==> config.mk <==
export PLATFORM = ihp-sg13g2
export DESIGN_NAME = sevenseg_scan_driver
export DESIGN_NICKNAME = d
export VERILOG_FILES = /design/src/rtl/sevenseg_scan_driver.sv
export SDC_FILE = /design/constraint.sdc
export NUM_CORES = 1
export LEC_CHECK = 0
export BUFFER_PORTS_ARGS = -buffer_cell sg13g2_buf_4
export CAP_MARGIN = 25
export CORE_AREA = 24 24 152 104
export DETAILED_ROUTE_END_ITERATION = 8
export DIE_AREA = 0 0 176 128
export GPL_TIMING_DRIVEN = 1
export PLACE_DENSITY_LB_ADDON = 0.3
export SYNTH_ARGS = -nofsm -noshare
export SYNTH_HDL_FRONTEND = slang
export SYNTH_SLANG_ARGS = --single-unit
==> constraint.sdc <==
create_clock -name clk -period 2.4 [get_ports clk]
set_input_delay 0.6 -clock clk [delete_from_list [all_inputs] [get_ports clk]]
set_output_delay 0.6 -clock clk [all_outputs]
set_load 0.01 [all_outputs]
==> src/rtl/sevenseg_scan_driver.sv <==
// sevenseg_scan_driver
// Time-multiplexed driver for a bank of common-anode seven-segment digits.
// A shadow register holds the displayed hex value. One digit is selected per
// refresh slot, and the first GUARD clocks of each slot keep every anode off
// to stop ghosting. Every output is registered, so the outputs lag the
// (cnt, idx, shadow) state by one clock.
module sevenseg_scan_driver #(
  parameter int DIGITS         = 4,
  parameter int REFRESH_DIV    = 50000,
  parameter int GUARD          = 1,
  parameter bit SEG_ACTIVE_LOW = 1'b1,
  parameter bit AN_ACTIVE_LOW  = 1'b1,
  parameter bit INVERT_IN      = 1'b0
) (
  input  logic                  clk,
  input  logic                  rstN,
  input  logic                  load,
  input  logic [4*DIGITS-1:0]   value,
  input  logic [DIGITS-1:0]     dpIn,
  input  logic                  blankLead,
  input  logic                  enable,
  output logic [6:0]            disp,
  output logic                  dp,
  output logic [DIGITS-1:0]     anode,
  output logic                  scanTick
);

  localparam int CNT_W = (REFRESH_DIV > 1) ? $clog2(REFRESH_DIV) : 1;
  localparam int IDX_W = (DIGITS > 1) ? $clog2(DIGITS) : 1;
  localparam logic [CNT_W-1:0] CNT_LAST  = CNT_W'(REFRESH_DIV - 1);
  localparam logic [CNT_W-1:0] CNT_GUARD = CNT_W'(GUARD);
  localparam logic [IDX_W-1:0] IDX_LAST  = IDX_W'(DIGITS - 1);

  logic [4*DIGITS-1:0] shadow;
  logic [DIGITS-1:0]   dpShadow;
  logic [CNT_W-1:0]    cnt;
  logic [IDX_W-1:0]    idx;

  logic                cntWrap;
  logic                idxWrap;
  logic [3:0]          curNibble;
  logic                curDp;
  logic                upperZero;
  logic                blankDigit;
  logic                slotActive;
  logic [DIGITS-1:0]   anodeSel;
  logic [DIGITS-1:0]   anodeNext;
  logic [6:0]          segsNext;
  logic                dpNext;

  assign cntWrap = (cnt == CNT_LAST);
  assign idxWrap = (idx == IDX_LAST);

  // Capture the displayed value. Polarity inversion of the input happens here, so the rest of the logic sees true hex.
  always_ff @(posedge clk or negedge rstN) begin
    if (!rstN) begin
      shadow   <= '0;
      dpShadow <= '0;
    end else if (load) begin
      shadow   <= value ^ {(4*DIGITS){INVERT_IN}};
      dpShadow <= dpIn;
    end
  end

  // Prescaler and digit index. The scan keeps running while the display is disabled.
  always_ff @(posedge clk or negedge rstN) begin
    if (!rstN) begin
      cnt <= '0;
      idx <= '0;
    end else if (cntWrap) begin
      cnt <= '0;
      idx <= idxWrap ? '0 : idx + 1'b1;
    end else begin
      cnt <= cnt + 1'b1;
    end
  end

  // Select the current digit, work out leading-zero blanking, and gate the anode with the guard and enable.
  always_comb begin
    curNibble = 4'h0;
    curDp     = 1'b0;
    upperZero = 1'b1;
    anodeSel  = '0;
    for (int j = 0; j < DIGITS; j++) begin
      if (IDX_W'(j) == idx) begin
        curNibble   = shadow[4*j +: 4];
        curDp       = dpShadow[j];
        anodeSel[j] = 1'b1;
      end
      if ((IDX_W'(j) >= idx) && (shadow[4*j +: 4] != 4'h0)) begin
        upperZero = 1'b0;
      end
    end
    blankDigit = blankLead && (idx != '0) && upperZero;
    slotActive = enable && (cnt >= CNT_GUARD);
    anodeNext  = slotActive ? anodeSel : '0;
  end

  // Active-high gfedcba decode. A blanked digit turns off every segment and the dp.
  always_comb begin
    segsNext = 7'b0000000;
    case (curNibble)
      4'h0: segsNext = 7'b0111111;
      4'h1: segsNext = 7'b0000110;
      4'h2: segsNext = 7'b1011011;
      4'h3: segsNext = 7'b1001111;
      4'h4: segsNext = 7'b1100110;
      4'h5: segsNext = 7'b1101101;
      4'h6: segsNext = 7'b1111101;
      4'h7: segsNext = 7'b0000111;
      4'h8: segsNext = 7'b1111111;
      4'h9: segsNext = 7'b1101111;
      4'hA: segsNext = 7'b1110111;
      4'hB: segsNext = 7'b1111100;
      4'hC: segsNext = 7'b0111001;
      4'hD: segsNext = 7'b1011110;
      4'hE: segsNext = 7'b1111001;
      default: segsNext = 7'b1110001;
    endcase
    dpNext = curDp;
    if (blankDigit) begin
      segsNext = 7'b0000000;
      dpNext   = 1'b0;
    end
  end

  // Output registers. Board polarity is applied only at this stage.
  always_ff @(posedge clk or negedge rstN) begin
    if (!rstN) begin
      disp     <= {7{SEG_ACTIVE_LOW}};
      dp       <= SEG_ACTIVE_LOW;
      anode    <= {DIGITS{AN_ACTIVE_LOW}};
      scanTick <= 1'b0;
    end else begin
      disp     <= segsNext ^ {7{SEG_ACTIVE_LOW}};
      dp       <= dpNext ^ SEG_ACTIVE_LOW;
      anode    <= anodeNext ^ {DIGITS{AN_ACTIVE_LOW}};
      scanTick <= cntWrap && idxWrap;
    end
  end

endmodule

Word level (Yosys, flattened, before mapping)
Memories as Yosys holds them, arrays and structs flattened.
Cells that the tools add are included.
- bitwise operators: 3
- div/mod/pow operators: 0
- shift operators: 0
- $add $sub $neg: 2
- equality and inequality tests: 5
- reductions and logical operators: 13
- mux-type cells: 21
- order comparisons: 4
- $mul: 0
- operators by type and width (kind ; number):
    two-way mux 4 bit ; 5
    adder 16 x 1 -> 16 bit (second input constant) ; 1
    equality test 16 bit (second input constant) ; 1
    >= comparator 16 x 1 -> 1 bit (second input constant) ; 1
    two-way mux 16 bit ; 1
    nonzero test 4 bit ; 4
    two-way mux 1 bit ; 13
    logical AND 1 bit ; 7
    two-way mux 7 bit ; 1
    inverter 7 bit ; 1
    equality test 2 bit (first input constant) ; 2
    >= comparator 1 x 2 -> 1 bit (first input constant) ; 2
    inverter 4 bit ; 1
    adder 2 x 1 -> 2 bit (second input constant) ; 1
    equality test 1 x 2 -> 1 bit (first input constant) ; 1
    equality test 2 bit (second input constant) ; 1
    >= comparator 2 bit (first input constant) ; 1
    zero test 2 bit ; 1
    two-way mux 2 bit ; 1
    nonzero test 2 bit ; 1
    inverter 1 bit ; 1
- register bits after elaboration: 51
- bits in latches: 0
- bits in writable memories: 0
- memories: 1
- memory bits (read-only): 112
- memories (memory ; depth ; width ; rd ports ; clocked after memory_dff ; wr ports ; line ; RTL):
    (name not given) ; 16 ; 7 ; 1 ; 0 ; 0 ; 102 ; case (curNibble)

Depth between registers and ports, before layout
Gate-level depths: netlist of the first run.
- depth in word-level cells: 9
- mapped depth: 6

Worst setup path after synthesis of the first run
No wires, ideal clock.
- kind: input-to-reg
- from: in load
- to: reg shadow[12]
- data arrival time: 0.987 ns
- buffers on the path: 1
- path slack: 1.292 ns
- required time: 2.278 ns
- cell stages on the path: 2
- path through: buf_1 mux2_1
- RTL lines (element ; line ; RTL):
    from (decl) ; 17 ; input logic load,
    to (signal assigned) ; 60 ; shadow <= value ^ {(4*DIGITS){INVERT_IN}};
    to (decl) ; 34 ; logic [4*DIGITS-1:0] shadow;
No word-level cell between the ends.

Final worst setup path of the first run
- from: reg idx[0]
- to: reg disp[1]
- longest elaborated chain between the ends: 9
- elaborated cells between the ends (all ways): 24
- ends and longest elaborated chain (element ; line ; RTL):
    from (decl) ; 37 ; logic [IDX_W-1:0] idx;
    from (signal assigned) ; 72 ; idx <= idxWrap ? '0 : idx + 1'b1;
    branches (longest 7 deep; another with memory (16 x 7 bit)) ; - ;
    two-way mux 7 bit (*) ; 121 ; if (blankDigit) begin
    inverter 7 bit (no source line) (*) ; - ;
    to (signal assigned) ; 130 ; disp <= {7{SEG_ACTIVE_LOW}};
    to (signal assigned) ; 135 ; disp <= segsNext ^ {7{SEG_ACTIVE_LOW}};
    to (decl) ; 22 ; output logic [6:0] disp,
Every way passes the cells marked *.
A chain may end at the register's enable or synchronous reset.

==> results by group, run 1 <==
Clock network
  • Post-CTS setup buffers: 0
  • CTS Hold Buffers Added: 0
  • CTS sink count: 51
  • Skew-Pair Late Insertion Delay: between 200 and 250 ps
  • Cts repair resizes: 0
  • Total CTS buffers: 9
  • Max clock buf depth: 2
  • CTS tree: built
  • Root Driver: buf_4
  • Clk slew on worst S/H paths: 50 ps
  • Htree depth: 3

Layout
  • Fraction of final layout cells with drive strength greater than 1: 0.199
  • Fill cell count: 535
  • Layout Area Growth over Synthesis: 16.3%
  • Final nets: 283
  • Antenna fix cells: 0
  • Final Non-Filler Cells: 261

Die
  • Core ar.: 9650 um^2
  • Rows: 20
  • Die area: 22500 um^2
  • Starting density of the core: 0.448
  • Die width: 176 um
  • Top-Level Pins: 38
  • Die Span Y: 128 um
  • Num tapcells: 0

Logic synthesis
  • Top_reg_cell synth: dfrbpq_1
  • Syn Inst Count: about 200
  • Synth top area share: 0.578
  • Synth Net Count: ~230
  • Largest cells by area after synthesis: dfrbpq_1 (58%), mux2_1 (9.2%), mux4_1 (4.4%)
  • Top-count cell post-synth: dfrbpq_1
  • Post-synthesis register bit count: 51
  • Yosys top cell by area: dfrbpq_1
  • Synth top cells by count: dfrbpq_1 (51), inv_1 (24), mux2_1 (22), nor2_1 (11), xnor2_1 (11)
  • Area of the mapped netlist: 4320 um^2
  • Yosys cell types: 27
  • Syn avg cell area: 21.2 um^2
  • Register area share after synthesis: 0.578
  • YS warnings: 1

Power
  • Maximum VDD drop: 3.14 mV
  • Total chip power: 0.00167 W
  • P_sw: 0.000255 W
  • Pleak: 319 nW
  • Combinational Power Share: 0.088
  • PwrDens: 333 nW/um^2
  • Sw Ratio: 0.153
  • Sequential share of power: 0.720
  • Clock Power Share: 0.192
  • P_int: 0.00142 W

STA
  • Fin crit period: 1440 ps
  • Slew @ Worst Pin: about 460 ps
  • Worst hold slack: slightly below 300 ps
  • Slew Viols, Final: 0
  • Setup TNS: 0 ps
  • Fmax: 693 MHz
  • Setup Viol. Count Final: 0
  • Clock Skew: 8.40 ps
  • Max_slew headroom: 0.818
  • Unrepaired setup endpoints after global routing: false
  • Tcrit/Tclk final: 0.601
  • Endpoints failing hold: 0
  • Pins over their fanout limit: 0

Drt
  • Top Layer Used: Metal4
  • Initial DRC Count: between 40 and 50
  • Metal4 routed WL: 60 um
  • Vias per cell: 6.04
  • Routed wl Metal3: a little under 4000 um
  • Metal2 wire length: around 2800 um
  • Vias: between 1500 and 2000
  • DRC viols: 0
  • DR WL/cell: roughly 26 um
  • Post-route antenna net violation count: 0
  • DRT Pass-1 Iters: 4
  • Final wirelength: 6740 um

Global routing
  • Largest net degree at the start of global routing: 9
  • Total grt overflow: 0
  • Vias in the first global route: around 1800
  • First-pass GRT wire length: between 10000 and 15000 um
  • Total global-route track usage: 0.0433
  • Initial antenna violation count: 0

Worst setup path
  • Worst Path Required: 2490 ps
  • CP endpoint kind: flip-flop
  • CP max FO: 8
  • Setup CP Type: reg2reg
  • CP arrival: 1530 ps
  • Startpoint Class: flip-flop

Placed design
  • # port buffers: 37
  • GPL Wtd Cong: slightly above 0.5
  • Post-placement cell count: 247
  • HPWL after DPL: 5330 um

Min path
  • Min-Delay Path Class: reg2reg

Run
  • Max-Cap Viols: 0

Status
  • Status: finished clean
-- metal layers --
layer,GRT usage,vias up
Metal5,0,-
Metal2,0.0869,704
Metal3,0.0856,16
Metal4,0,0
Metal1,-,857
-- area by class of cell --
class	count	area, um^2	area share
clock buffers	9	131	0.0260
clock inverters	5	27.2	0.00542
inverters	24	131	0.0260
multi-input cells	121	1590	0.316
flip-flops and latches	51	2500	0.497
repair buffers	51	646	0.129
-- cell families (layout without fill, tap and decap cells) --
group | after synthesis | after routing | synth area share
AND/OR/NAND/NOR | 60 | 60 | 0.131
XOR/XNOR | 16 | 16 | 0.0538
AO/OA/AOI/OAI | 18 | 18 | 0.0470
flip-flops | 51 | 51 | 0.578
buffers and inverters | 32 | 89 | 0.0538
multiplexers | 27 | 27 | 0.136
-- critical path, cell delays in order, from the launching register on --
cell and delay, ps:
dfrbpq_1 250, buf_1 270, mux4_1 350, buf_1 160, inv_1 70, o21ai_1 60
a221oi_1 140
-- final timing paths --
kind	startpoint	endpoint	slack, ps	cells after the start
max in group asynchronous	rstN	dpShadow[3]$_DFFE_PN0P_	1240	4
setup reg to reg	idx[0]$_DFFE_PN0P_	disp[1]$_DFF_PN1_	960	6
min in group asynchronous	rstN	idx[0]$_DFFE_PN0P_	560	1
hold / removal	cnt[13]$_DFF_PN0_	cnt[13]$_DFF_PN0_	300	1
setup / recovery	idx[0]$_DFFE_PN0P_	disp[1]$_DFF_PN1_	960	6
hold reg to reg	cnt[13]$_DFF_PN0_	cnt[13]$_DFF_PN0_	300	1
-- power groups by stage --
stage	Combinational (W)	Clock, W	Sequential, W
floorplan	0.0000767	0	0.00121
global placement	0.000147	0	0.00122
detailed placement	0.000148	0	0.00122
CTS	0.000149	0.000330	0.00121
global route	0.000162	0.000359	0.00121
finish	0.000146	0.000322	0.00120
-- layout by cell type, fill, tap and decap left out, drive strengths merged --
cell,n
a21o,3
xor2,5
nand2,10
mux2,22
xnor2,11
nor2b,4
o21ai,5
nand2b,2
nand3,9
dfrbpq,51
nor2,11
and3,2
mux4,5
buf,60
a21oi,4
nand4,2
and2,2
inv,29
or4,2
nor3,8
nor4,8
a22oi,1
a221oi,5
-- sequential cells by signal, summed over array words and instances (netlist names) --
name      flops
cnt          16
idx           2
scanTick      1
anode         4
shadow       16
dp            1
dpShadow      4
disp          7
-- stage by stage --
stage | utilization | instance area (um^2) | setup WS (ps)
after floorplan | - | 4320 | 1290
after global placement | 0.504 | 4860 | 1000
after detailed placement | 0.504 | 4860 | 985
after CTS | 0.520 | 5020 | 951
after global routing | 0.520 | 5020 | 826
final | 0.520 | 5020 | 957
Note: power is estimated with default switching activity, not from simulation.
==> run 2, diff against run 1 <==
==> constraint.sdc (replaced) <==
create_clock -name clk -period 1.3 [get_ports clk]
set_input_delay 0.325 -clock clk [delete_from_list [all_inputs] [get_ports clk]]
set_output_delay 0.325 -clock clk [all_outputs]
set_load 0.01 [all_outputs]
==> results by group, run 2 (synthesized netlist as in run 1, its figures left out) <==
STA
  • Clock Skew: 8.67 ps
  • Tcrit/Tclk final: 0.919
  • Pins over their fanout limit: 0
  • Setup TNS: 0 ps
  • Unrepaired setup endpoints after global routing: false
  • Endpoints failing hold: 0
  • Slew @ Worst Pin: ~280 ps
  • Max_slew headroom: 0.887
  • Setup Viol. Count Final: 0
  • Fin crit period: between 1000 and 1500 ps
  • Fmax: 837 MHz
  • Slew Viols, Final: 0

Die
  • Rows: 20
  • Num tapcells: 0
  • Top-Level Pins: 38
  • Die width: 176 um
  • Die Span Y: roughly 130 um
  • Starting density of the core: 0.448
  • Core ar.: a little under 10000 um^2
  • Die area: 22500 um^2

Worst setup path
  • Startpoint Class: flip-flop
  • CP arrival: 1290 ps
  • R2r startpoint: idx[1]$_DFFE_PN0P_
  • CP endpoint kind: flip-flop
  • Worst Path Required: 1390 ps
  • CP max FO: 7
  • Worst setup startpoint: idx[1]$_DFFE_PN0P_
  • Setup CP Type: reg2reg

Global routing
  • Total grt overflow: 0
  • First-pass GRT wire length: 10800 um
  • Initial antenna violation count: 0
  • Metal4 Usage GRT: 0
  • Total global-route track usage: 0.0439
  • Most crowded layer after global routing: Metal3
  • Metal2 usage: 0.0873
  • Vias in the first global route: 1787
  • Largest net degree at the start of global routing: 9
  • GR Layer Usage Metal3: 0.0875

Clock network
  • Total CTS buffers: 9
  • Skew-Pair Late Insertion Delay: 240 ps
  • Max clock buf depth: 2
  • CTS Hold Buffers Added: 0
  • Htree depth: 3
  • CTS tree: built
  • Clk slew on worst S/H paths: 50 ps
  • Root Driver: buf_4
  • CTS sink count: a little over 50

Placed design
  • # port buffers: 37
  • HPWL after DPL: 5480 um
  • Post-placement cell count: between 200 and 300
  • GPL Wtd Cong: 0.503

Layout
  • Fill cell count: approximately 530
  • Antenna fix cells: 0
  • Biggest regs: cnt (16), shadow (16), disp (7)
  • Layout Area Growth over Synthesis: 18.1%
  • Fraction of final layout cells with drive strength greater than 1: 0.207
  • Commonest cells after routing, fill and taps aside: dfrbpq_1 (50), buf_4 (47), inv_1 (29), mux2_1 (22), buf_1 (16)
  • Final Non-Filler Cells: 270
  • Final nets: 292
  • Most common cell after layout, fill and taps aside: dfrbpq_1

Min path
  • Min-Delay Path Class: in2reg
  • Hold_sp: value[8]

Power
  • PwrDens: 608 nW/um^2
  • Maximum VDD drop: 10.4 mV
  • Pleak: between 300 and 400 nW

Drt
  • Post-route antenna net violation count: 0
  • Vias: 1622
  • Vias per cell: 6.01
  • Initial DRC Count: 50
  • DRT Pass-1 Iters: 4
  • DRC viols: 0
  • DR WL/cell: 25.5 um
  • Final wirelength: around 7000 um

Status
  • Status: finished clean

Run
  • Max-Cap Viols: 0
## run 2: critical path, stage by stage (launching register included)
cell	delay, ps
dfrbpq_1	250
mux4_1	300
buf_1	160
nand2_1	100
o21ai_1	70
a221oi_1	170
## run 2: final timing paths
kind,to,slack (ps),cells after the start
worst max-delay path,disp[1]$_DFF_PN1_,110,5
worst min-delay path,shadow[8]$_DFFE_PN0P_,270,2
worst max register to register,disp[1]$_DFF_PN1_,110,5
worst min register to register,cnt[13]$_DFF_PN0_,300,1
max in group asynchronous,scanTick$_DFF_PN0_,650,3
min in group asynchronous,cnt[2]$_DFF_PN0_,280,1
## run 2: metal layers
metal | share of wire | wire, um
Metal2 | 0.44 | 3000
Metal3 | 0.55 | 3800
Metal4 | 0.010 | 72
Metal5 | 0.00073 | 5
## run 2: cell type report
class | instances | area, um^2 | area share
clock inverter | 5 | 27.2 | 0.00534
sequential | 51 | 2500 | 0.490
multi-input combinational | 121 | 1590 | 0.312
timing repair buffer | 60 | 722 | 0.142
inverter | 24 | 131 | 0.0256
clock buffer | 9 | 131 | 0.0256
## run 2: what timing repair did
item                                    4_1_cts  5_1_grt
setup buffers                                 0        0
endpoints found under the setup margin        0        2
gates resized for setup                       0        2
## run 2: stage by stage
stage	util	worst slack, ps	total power (W)	hold slack (ps)	area (um^2)
after floorplan	-	240	0.00238	264	4320
after global placement	0.512	133	0.00253	283	4940
after detailed placement	0.512	125	0.00253	285	4940
after CTS	0.528	89.6	0.00312	258	5100
after global routing	0.528	2.24	0.00320	240	5100
final	0.528	106	0.00310	267	5100
## run 2: power breakdown
group,internal (W),switching (W)
sequential,0.00219,0.0000353
combinational,0.000163,0.000111
clock,0.000266,0.000336
